### config.mk
export PLATFORM = asap7
export DESIGN_NAME = pifo_cmd_dispatch
export DESIGN_NICKNAME = d
export VERILOG_FILES = /design/src/rtl/pifo_cmd_dispatch.sv
export SDC_FILE = /design/constraint.sdc
export NUM_CORES = 1
export LEC_CHECK = 0
export BUFFER_PORTS_ARGS = -buffer_cell BUFx2_ASAP7_75t_R
export CORE_UTILIZATION = 60
export CORNER = BC
export DETAILED_ROUTE_END_ITERATION = 16
export HOLD_SLACK_MARGIN = 15.0
export PLACE_DENSITY = 0.78
export SKIP_CTS_REPAIR_TIMING = 1
export SLEW_MARGIN = 0
export SYNTH_ARGS = -nofsm -noshare
export SYNTH_HDL_FRONTEND = slang
export SYNTH_SLANG_ARGS = --single-unit
### constraint.sdc
# times in ps, capacitances in fF
create_clock -name i_clk -period 810 [get_ports i_clk]
set_clock_uncertainty 15 [all_clocks]
set_input_delay 121.5 -clock i_clk [delete_from_list [all_inputs] [get_ports i_clk]]
set_output_delay 121.5 -clock i_clk [all_outputs]
set_load 1 [all_outputs]
### src/rtl/pifo_cmd_dispatch.sv
// pifo_cmd_dispatch: upstream command stage for PIFO_SRAM_TOP.
// Buffers a single host push/pop command stream into per-lane circular
// queues and issues each command as a one-cycle push/pop strobe on its
// lane. Issue is throttled per lane by task_fifo_full back-pressure and by
// a minimum idle gap after every issued op.
//
// Optional feature macro: PIFO_DISPATCH_POP_GUARD_EN
//   defined   - per-lane occupancy tracking; pops on an empty PIFO lane are
//               dropped and reported on o_underflow.
//   undefined - pops are always issued; o_underflow stays 0.
//
// Ports:
//   i_clk, i_arst        clock, asynchronous active-high reset
//   i_cmd_*              host command (valid, lane, pop, tree_id, data)
//   o_cmd_ready[LEVEL]   per-lane queue not full (registered)
//   i_task_fifo_full     per-lane back-pressure from the PIFO
//   o_push / o_pop       per-lane single-cycle strobes
//   o_tree_id            per-lane tree id of the issued op (0 when idle)
//   o_push_data          per-lane push data (0 when idle or on a pop)
//   o_underflow          per-lane pulse when a pop is discarded
//   o_idle               all queues empty and all lanes ready
module pifo_cmd_dispatch #(
    parameter int unsigned PTW     = 8,
    parameter int unsigned LEVEL   = 4,
    parameter int unsigned TIDW    = 2,
    parameter int unsigned QDEPTH  = 4,
    parameter int unsigned MIN_GAP = 1
) (
    input  logic                       i_clk,
    input  logic                       i_arst,
    input  logic                       i_cmd_valid,
    output logic [LEVEL-1:0]           o_cmd_ready,
    input  logic [$clog2(LEVEL)-1:0]   i_cmd_lane,
    input  logic                       i_cmd_pop,
    input  logic [TIDW-1:0]            i_cmd_tree_id,
    input  logic [PTW-1:0]             i_cmd_data,
    input  logic [LEVEL-1:0]           i_task_fifo_full,
    output logic [LEVEL-1:0]           o_push,
    output logic [LEVEL-1:0]           o_pop,
    output logic [TIDW-1:0]            o_tree_id   [0:LEVEL-1],
    output logic [PTW-1:0]             o_push_data [0:LEVEL-1],
    output logic [LEVEL-1:0]           o_underflow,
    output logic                       o_idle
);

    localparam int unsigned LW = $clog2(LEVEL);
    localparam int unsigned PW = $clog2(QDEPTH);
    localparam int unsigned CW = $clog2(QDEPTH + 1);
    localparam int unsigned GW = 3;
    localparam bit          NO_GAP = (MIN_GAP == 0);

    typedef struct packed {
        logic            pop;
        logic [TIDW-1:0] tree_id;
        logic [PTW-1:0]  data;
    } cmd_t;

    typedef enum logic {
        ST_READY = 1'b0,
        ST_GAP   = 1'b1
    } lane_state_t;

    cmd_t        mem        [0:LEVEL-1][0:QDEPTH-1];
    logic [PW-1:0] wr_ptr   [0:LEVEL-1];
    logic [PW-1:0] rd_ptr   [0:LEVEL-1];
    logic [CW-1:0] count    [0:LEVEL-1];
    logic [CW-1:0] count_next [0:LEVEL-1];
    lane_state_t state      [0:LEVEL-1];
    logic [GW-1:0] gap_cnt  [0:LEVEL-1];
    cmd_t        head       [0:LEVEL-1];
    cmd_t        wr_cmd;
    logic [LEVEL-1:0] wr_en;
    logic [LEVEL-1:0] rd_en;
    logic [LEVEL-1:0] idle_lane;

`ifdef PIFO_DISPATCH_POP_GUARD_EN
    localparam int unsigned OW = $clog2(QDEPTH * 16 + 1);
    localparam logic [OW-1:0] OCC_MAX = '1;
    logic [OW-1:0] occ [0:LEVEL-1];
`endif

    // Per-lane write/read enables, queue heads and next-cycle occupancy.
    always_comb begin
        wr_cmd = '{pop: i_cmd_pop, tree_id: i_cmd_tree_id, data: i_cmd_data};
        for (int j = 0; j < LEVEL; j++) begin
            wr_en[j]      = i_cmd_valid && (i_cmd_lane == LW'(j)) && o_cmd_ready[j];
            rd_en[j]      = (state[j] == ST_READY) && (count[j] != '0) && !i_task_fifo_full[j];
            head[j]       = mem[j][rd_ptr[j]];
            count_next[j] = count[j] + CW'(wr_en[j]) - CW'(rd_en[j]);
            // Lane is idle next cycle if its queue drains and it will be in READY.
            idle_lane[j]  = (count_next[j] == '0) &&
                            (rd_en[j] ? NO_GAP
                                      : ((state[j] == ST_READY) || (gap_cnt[j] <= GW'(1))));
        end
    end

    // Queue storage; contents need no reset since count gates every read.
    always_ff @(posedge i_clk) begin
        for (int j = 0; j < LEVEL; j++) begin
            if (wr_en[j]) begin
                mem[j][wr_ptr[j]] <= wr_cmd;
            end
        end
    end

    // Queue pointers, lane FSMs and registered lane outputs.
    always_ff @(posedge i_clk or posedge i_arst) begin
        if (i_arst) begin
            o_cmd_ready <= '1;
            o_push      <= '0;
            o_pop       <= '0;
            o_underflow <= '0;
            o_idle      <= 1'b1;
            for (int j = 0; j < LEVEL; j++) begin
                wr_ptr[j]      <= '0;
                rd_ptr[j]      <= '0;
                count[j]       <= '0;
                state[j]       <= ST_READY;
                gap_cnt[j]     <= '0;
                o_tree_id[j]   <= '0;
                o_push_data[j] <= '0;
`ifdef PIFO_DISPATCH_POP_GUARD_EN
                occ[j]         <= '0;
`endif
            end
        end else begin
            o_idle <= &idle_lane;
            for (int j = 0; j < LEVEL; j++) begin
                o_cmd_ready[j] <= (count_next[j] != CW'(QDEPTH));
                count[j]       <= count_next[j];
                if (wr_en[j]) begin
                    wr_ptr[j] <= wr_ptr[j] + PW'(1);
                end
                if (rd_en[j]) begin
                    rd_ptr[j] <= rd_ptr[j] + PW'(1);
                end

                o_push[j]      <= 1'b0;
                o_pop[j]       <= 1'b0;
                o_underflow[j] <= 1'b0;
                o_tree_id[j]   <= '0;
                o_push_data[j] <= '0;

                case (state[j])
                    ST_READY: begin
                        if (rd_en[j]) begin
                            if (head[j].pop) begin
`ifdef PIFO_DISPATCH_POP_GUARD_EN
                                // Pop on an empty PIFO lane is consumed but not issued.
                                if (occ[j] == '0) begin
                                    o_underflow[j] <= 1'b1;
                                end else begin
                                    o_pop[j]     <= 1'b1;
                                    o_tree_id[j] <= head[j].tree_id;
                                    occ[j]       <= occ[j] - OW'(1);
                                end
`else
                                o_pop[j]     <= 1'b1;
                                o_tree_id[j] <= head[j].tree_id;
`endif
                            end else begin
                                o_push[j]      <= 1'b1;
                                o_tree_id[j]   <= head[j].tree_id;
                                o_push_data[j] <= head[j].data;
`ifdef PIFO_DISPATCH_POP_GUARD_EN
                                if (occ[j] != OCC_MAX) begin
                                    occ[j] <= occ[j] + OW'(1);
                                end
`endif
                            end
                            if (!NO_GAP) begin
                                state[j]   <= ST_GAP;
                                gap_cnt[j] <= GW'(MIN_GAP);
                            end
                        end
                    end
                    ST_GAP: begin
                        if (gap_cnt[j] <= GW'(1)) begin
                            state[j]   <= ST_READY;
                            gap_cnt[j] <= '0;
                        end else begin
                            gap_cnt[j] <= gap_cnt[j] - GW'(1);
                        end
                    end
                    default: begin
                        state[j] <= ST_READY;
                    end
                endcase
            end
        end
    end

endmodule

Yosys cells after proc, flatten, opt, wreduce, memory -nomap -nowiden
Memories as Yosys holds them, arrays and structs flattened.
Cells that the tools add are included.
{ "word_totals": {"ramBits": 176, "ff_bits": 97, "mem_count": 1, "elab_cells": 246, "romBits": 0, "in_bits": 20, "latch_bits": 0} }
{ "classes": {"muxes": 109, "add_sub_neg": 20, "reduce_logical": 45, "n_eq_ne": 11, "n_bitwise": 12, "shifts": 0, "n_lt_le_gt_ge": 16, "mul": 0, "n_div": 0} }
{ "memory_table": {"columns": ["name", "words", "word_bits", "rd", "rd_clocked_by_memory_dff", "wr", "line", "rtl"], "rows": [
  ["mem", 4, 44, 4, 0, 1, "63", "cmd_t mem [0:LEVEL-1][0:QDEPTH-1];"]
]} }
{ "ops": {"columns": ["cell", "n"], "rows": [
  ["two-way mux 44 bit", 10],
  ["two-way mux 11 bit", 12],
  ["OR reduction 44 bit", 3],
  ["two-way mux 8 bit", 12],
  ["binary-select mux 11 bit (select 2 bit)", 4],
  ["demux 11 bit (select 2 bit)", 4],
  ["two-way mux 1 bit", 40],
  [">= comparator 3 bit (second input constant)", 8],
  ["logical AND 1 bit", 24],
  ["two-way mux 3 bit", 8],
  ["NOT 2 -> 3 bit", 8],
  ["one-hot mux 3 bit (2 select lines)", 4],
  ["two-way mux 2 bit", 11],
  ["adder 2 x 1 -> 2 bit (second input constant)", 8],
  ["adder 3 x 1 -> 3 bit", 4],
  ["less-or-equal comparator 3 x 1 -> 1 bit (second input constant)", 4],
  ["logical NOT 3 bit", 4],
  ["< comparator 3 x 1 -> 1 bit (second input constant)", 4],
  ["inequality test 3 bit (second input constant)", 4],
  ["nonzero test 3 bit", 4],
  ["subtractor 3 x 1 -> 3 bit", 4],
  ["subtractor 3 x 1 -> 3 bit (second input constant)", 4],
  ["inequality test 2 bit (second input constant)", 4],
  ["one-hot mux 1 bit (2 select lines)", 4],
  ["7 further kinds", 17]
]} }

Logic depth before layout (Yosys ltp)
Gate-level depths: netlist of run 1.
{ "logic_depth": {"ltp_word": 10, "ltp_mapped": 11} }

Worst setup path before layout of run 1
Ideal clock, no wire load.
{ "synth_path": {"kind": "in2reg", "from": "in i_cmd_valid", "to": "reg o_idle", "t_arrival_ps": 351.8, "t_required_ps": 780.2, "setup_slack_ps": 428.4, "cell_stages": 11, "path_buffers": 1, "path_cell_list": "INVx1 OR4x1 BUFx3 XNOR2x1 AND2x2 FAx1 XOR2x2 XNOR2x2 AND5x2 AND5x2 AND3x2"} }
{ "synth_via": {"elab_chain_len": 7, "word_cells_on_any_way": 25, "cone_classes": "add/sub: 8; reduce/logical: 17"} }
{ "synth_lines": {"columns": ["element", "line", "rtl"], "rows": [
  ["start, declared", "31", "input logic i_cmd_valid,"],
  ["logical AND 1 bit (2 in series)", "86", "wr_en[j] = i_cmd_valid && (i_cmd_lane == LW'(j)) && o_cmd_ready[j];"],
  ["adder 3 x 1 -> 3 bit", "89", "count_next[j] = count[j] + CW'(wr_en[j]) - CW'(rd_en[j]);"],
  ["subtractor 3 x 1 -> 3 bit", "89", null],
  ["logical NOT 3 bit", "91", "idle_lane[j] = (count_next[j] == '0) &&"],
  ["logical AND 1 bit", "91", null],
  ["AND reduction 4 bit *", "127", "o_idle <= &idle_lane;"],
  ["end signal, assigned", "127", null],
  ["end, declared", "43", "output logic o_idle"]
]} }
Every way passes the cells marked *; elsewhere a longest branch is shown, timed or not.
A chain may end at the register's enable or synchronous reset.

Worst setup path after layout of run 1
Ends and elaborated chain as after synthesis.

==> results.toml, run 1 <==
[outcome]
status = "finished, final reports clean"

[setup_path]
path_max_fanout = 7
worst-path-buf-inv = 2
end_kind = "flop"
slowest_stage = "OR4x1"
cp.arrival_ps = 385
cp_cell_sequence = "BUFx2 > INVx1 > OR4x1 > XNOR2x2 > NOR2x1 > FAx1 > XOR2x2 > XNOR2x2 > AND5x2 > AND5x2 > AND3x2"
critical_path.top_delay_family = "simple AND/OR/NAND/NOR gates"
critPathMaxStageDelay_ps = 48
crit_required_ps = 854
path_class = "primary input to flop"
cp-start-kind = "primary input"

[layout]
diodes = 0
final_nets = 1406
multi_input_area_um2 = 72.1
drive_gt1_frac = 0.327
final_cell_mix = "NAND2x1 (195), INVx1 (186), DFFHQNx1 (176), OA21x2 (170)"
final-seq-area_um2 = 88.1
n_fill_cell = 1487
area_growth_syn_to_layout_pct = 8.56
mostFrequentLayoutCell = "NAND2x1"
final_util = 0.664

[logic_synthesis]
synth_warnings = 1
synthTopCellsByArea = "DFFHQNx1 (29%), DFFASRHQNx1 (21%), OA21x2 (10%)"
synth_top_cell_by_area = "DFFHQNx1"
netlist_instances = 1253
synth_area_um2 = 174
ys_seq_area_frac = 0.505
syn_avg_cell_area_um2 = 0.139
ys_types = 32
yosysTopAreaCellShare = 0.294
yosys_register_bits = 273

[power_and_ir_drop]
p_leak_nw = 102
vdd_drop_max_mv = 4.15
power_density_nw_per_um2 = 13600

[clocking]
numCtsBuffers = 30
h-tree-depth = 1
cts.sinks = 273
cts_root_buf = "BUFx4"
clkLatencyLatePin_ps = 76
path_clk_slew_ps = 12
cts_buffer_depth = 3
cts_tree = "done"

[placed_design]
routabilityCongestion = 0.544
port_buffers = 72
dp_hpwl_mm = 1.88

[sta]
post-route-period-util = 0.422
drv_slew = 0
rsz0062_at_grt = "no"
fin_setup_tns_ps = 0
setup_violations = 0
hold_viol = 0
worst-slew-pin-transition_ps = 243
min_period_ps = 342
fmax_mhz = 2930
relSlewSlack = 0.241

[floorplanning]
fp-row-count = 62
dieArea_um2 = 363
io_pins = 77
die_h_um = 19.0
start_util = 0.612
die-width_um = 19.0
core-area_um2 = 285

[routing]
drt-initial-drc-count = 228
vias = 10574
routed_via_density = 6.91
wl_per_cell_um = 1.95
drt-pass1-iter-count = 4
wl_mm = 2.98
drcViolationCount = 0
ant_nets = 0

[grt]
grt.overflow.total = 0
grt_max_degree = 51
grt_usage = 0.0986
grt_pass1_wl_mm = 4.71
grt_pass1_vias = 9492

[min_path]
hold_path_class = "flop to flop"

[run]
maxCapViolCount = 0
layer usage:
| layer | GRT usage | routed length [um] | vias up |
|---|---|---|---|
| M1 | - | - | 4166 |
| M3 | 0.196 | 1430 | 533 |
| M4 | 0.0214 | 299 | 82 |
| M7 | 0 | 0 | - |
| M6 | 0 | 0 | 0 |
| M2 | 0.248 | 1180 | 5793 |
| M5 | 0.0185 | 68 | 0 |
through the flow:
step / cell area, um2 / instances / setup slack, ps / hold slack (ps) / power (mW)
finish: 189 / 1530 / 468 / 29.2 / 2.57
global route: 189 / 1530 / 468 / 30.9 / 2.66
CTS: 189 / 1530 / 473 / 29.4 / 2.58
detailed placement: 182 / 1474 / 396 / 28.6 / 2.19
global placement: 182 / 1474 / 401 / 28.8 / 2.18
floorplan: 179 / 1352 / 415 / 28.0 / 2.07
where the power goes:
| part | total [mW] | internal (mW) | switching [mW] |
|---|---|---|---|
| combinational | 1.01 | 0.610 | 0.404 |
| sequential | 1.17 | 0.926 | 0.244 |
| clock | 0.390 | 0.214 | 0.177 |
| total | 2.57 | 1.75 | 0.824 |
logic make-up after synthesis:
family | Yosys count | synth area share
flops | 273 | 0.505
xor+xnor | 32 | 0.0297
simple gates | 326 | 0.170
other cells | 2 | 0.000502
buf+inv | 262 | 0.0804
compound gates | 354 | 0.209
fa+ha+maj | 4 | 0.00468
synth_stat cells, drive strengths merged:
cell type,number
NAND2,195
INV,186
DFFHQN,176
OA21,170
DFFASRHQN,97
OA211,96
AO21,83
BUF,76
NOR2,61
XNOR2,29
OR3,22
AND3,17
AND2,14
OR2,7
OAI21,5
FA,4
NOR3,4
XOR2,3
AND4,2
AND5,2
OR4,2
TIEHI,1
TIELO,1
final timing paths:
check                           slack, ps                 start  cells past startpoint                   endpoint
worst min-delay path                   29  mem[3][32]$_DFFE_PP_                      2       mem[3][32]$_DFFE_PP_
max in group asynchronous             604                i_arst                      3  o_push_data[19]$_DFF_PP0_
worst max register to register        474    count[1]$_DFF_PP0_                     11           o_idle$_DFF_PP1_
worst max-delay path                  468           i_cmd_valid                     11           o_idle$_DFF_PP1_
worst min register to register         29  mem[3][32]$_DFFE_PP_                      2       mem[3][32]$_DFFE_PP_
min in group asynchronous              68                i_arst                      2    gap_cnt[11]$_DFFE_PP0P_
flip-flops by register name, indices dropped and copies added (netlist names), 8 cells and up:
| register | count |
|---|---|
| count | 12 |
| wr_ptr | 8 |
| gap_cnt | 12 |
| rd_ptr | 8 |
| o_push_data | 32 |
| o_tree_id | 8 |
| mem | 176 |
area by class of cell:
cell class                      count  share of cell area
Inverter                          186              0.0432
Timing Repair Buffer               74              0.0287
Clock inverter                      7             0.00200
Clock buffer                       49              0.0370
Tap cell                          124              0.0191
Multi-Input combinational cell    716               0.381
Tie cell                          101              0.0233
Sequential cell                   273               0.466
tightest hold or removal path: cells and delay by family, from the launching register on:
family	cells	cell delay [ps]
compound gates	1	11
flops	1	38
simple gates	1	7
No activity file was read; power rests on OpenSTA's default activity.
==> inputs of run 2 (changes only) <==
Settings changed: ABC_AREA from default to 1.
Clock period 810 ps to 335 ps, I/O delays scaled along.
==> results.toml, run 2 <==
[placed_design]
placed_cells = 1448
dp_slack_ps = 45.5
port_buffers = 72
dp_hpwl_mm = 1.93
routabilityCongestion = 0.545

[logic_synthesis]
async_reset_ff_frac = 0.355
syn_avg_cell_area_um2 = 0.143
ys_seq_area_frac = 0.517
synthTopCellsByArea = "DFFHQNx1 (30%), DFFASRHQNx1 (22%), AO21x1 (14%)"
yosys_register_bits = 273
ys_types = 35
synth_ff_type = "DFFHQNx1"
synth_area_um2 = 170
yosysTopAreaCellShare = 0.301
synth_warnings = 1
synth_top_cell_by_area = "DFFHQNx1"
netlist_instances = 1194
yosys-top-cells-count = "AO21x1 (272), NOR2x1 (180), DFFHQNx1 (176)"
synth.most_common_cell = "AO21x1"

[layout]
largest_reg_flops = 176
final_cell_mix = "AO21x1 (272), NOR2x1 (180), DFFHQNx1 (176), BUFx2 (137), INVx1 (107)"
mostFrequentLayoutCell = "AO21x1"
drive_gt1_frac = 0.225
n_fill_cell = 1464
area_growth_syn_to_layout_pct = 12.4
final_nets = 1425
multi_input_area_um2 = 71.3
final-seq-area_um2 = 88.1
final_cells = 1549
diodes = 0
final_util = 0.681

[floorplanning]
die_h_um = 18.9
fp-row-count = 62
core-area_um2 = 281
start_util = 0.606
dieArea_um2 = 355
die-width_um = 18.9
io_pins = 77

[setup_path]
crit_required_ps = 388
path_max_fanout = 6
cp-start-kind = "flop"
end_kind = "flop"
path_class = "flop to flop"
cp.arrival_ps = 343

[grt]
grt_usage = 0.0992
grt_pass1_wl_mm = 4.70
grt_max_degree = 53
grt.overflow.total = 0
grt_pass1_vias = 9406

[routing]
wl_mm = 3.00
ant_nets = 0
wl_per_cell_um = 1.94
vias = 10622
drt-initial-drc-count = 195
drt-pass1-iter-count = 3
drcViolationCount = 0
routed_via_density = 6.86

[sta]
setup_ws_ps = 45.1
timing.hold.ws_ps = 17.8
min_period_ps = 290
post-route-period-util = 0.865
relSlewSlack = 0.529
fmax_mhz = 3450
drv_slew = 0
hold_viol = 0
rsz0062_at_grt = "no"
setup_violations = 0
worst-slew-pin-transition_ps = 151
fin_setup_tns_ps = 0

[power_and_ir_drop]
internal-power_mw = 3.98
power_density_nw_per_um2 = 31300
power.switching_mw = 2.00
seq_power_share = 0.444
p_leak_nw = 98.2
comb_power_share = 0.396
swShare = 0.335
vdd_drop_max_mv = 9.44
clkPwrFrac = 0.160

[clocking]
path_clk_slew_ps = 12
cts_tree = "done"
numCtsBuffers = 30
cts_buffer_depth = 3
cts_root_buf = "BUFx4"
h-tree-depth = 1
cts.sinks = 273
clkLatencyLatePin_ps = 76

[min_path]
hold_path_class = "primary input to flop"

[outcome]
status = "finished, final reports clean"

[run]
maxCapViolCount = 0
[run 2: changes by cell type after synthesis, moves of 5 or more]
cell	previous run	this run
OAI22x1	0	6
OA211x2	96	0
XNOR2x2	26	6
BUFx3	15	9
XOR2x2	3	22
AOI21x1	0	83
AO21x1	83	272
OA21x2	170	58
INVx1	184	106
OR2x2	7	2
NAND2x1	195	50
OR3x1	18	0
NOR2x1	59	180
[run 2: cells by family (layout without fill, tap and decap cells)]
family                     Yosys count  count (layout)  share of synthesized area
AOI/OAI and AO/OA                  430             430                      0.244
DFF                                273             273                      0.517
and+or+nand+nor                    270             270                      0.143
buffers and inverters              187             319                     0.0642
xor gates and xnor gates            28              28                     0.0264
adders and majority gates            4               4                    0.00479
other                                2             101                   0.000513
[run 2: per-stage QoR]
step	power, mW	instance area (um2)
floorplan	4.74	175
global placement	5.02	181
detailed placement	5.04	181
CTS	5.98	188
global route	6.18	192
finish	5.99	192
[run 2: cell type report]
type,count,area share
Clock buffer,54,0.0385
Clock inverter,2,0.000457
Inverter,113,0.0270
Multi-Input combinational cell,732,0.372
Sequential cell,273,0.460
Tap cell,124,0.0189
Tie cell,101,0.0231
Timing Repair Buffer,150,0.0599
[run 2: routing by layer]
layer  vias up  global-route usage  wire length, um
M7           -                   0                0
M6           0                   0                0
M5           0              0.0186               64
M4          77              0.0207              291
M3         551               0.197             1470
M2        5807               0.249             1180
M1        4187                   -                -
[run 2: power by group through the flow]
stage	Clock, mW	Sequential (mW)	Combinational (mW)
finish	0.957	2.66	2.37
floorplan	0	2.63	2.10
CTS	0.961	2.66	2.36
detailed placement	0	2.69	2.35
global placement	0	2.69	2.33
global route	0.998	2.69	2.49
[run 2: worst max-delay path: stages, from the launching register on]
cell	delay, ps
DFFASRHQNx1	54
INVx1	15
NOR2x1	9
BUFx2	15
OAI21x1	18
XOR2x2	26
NAND2x1	13
INVx1	11
FAx1	18
XOR2x2	34
NOR2x1	11
NAND2x1	10
NOR2x1	9
NAND2x1	12
NOR3x1	12
[run 2: worst paths after layout]
| check | to | from | depth (start not counted) | slack, ps |
|---|---|---|---|---|
| worst max register to register | o_idle$_DFF_PP1_ | state[2]$_DFF_PP0_ | 14 | 45 |
| worst min register to register | gap_cnt[11]$_DFFE_PP0P_ | gap_cnt[11]$_DFFE_PP0P_ | 1 | 28 |
| max in group asynchronous | o_cmd_ready[1]$_DFF_PP1_ | i_arst | 6 | 246 |
| min in group asynchronous | gap_cnt[0]$_DFFE_PP0P_ | i_arst | 6 | 20 |
| worst max-delay path | o_idle$_DFF_PP1_ | state[2]$_DFF_PP0_ | 14 | 45 |
| worst min-delay path | mem[1][31]$_DFFE_PP_ | i_cmd_tree_id[1] | 4 | 18 |
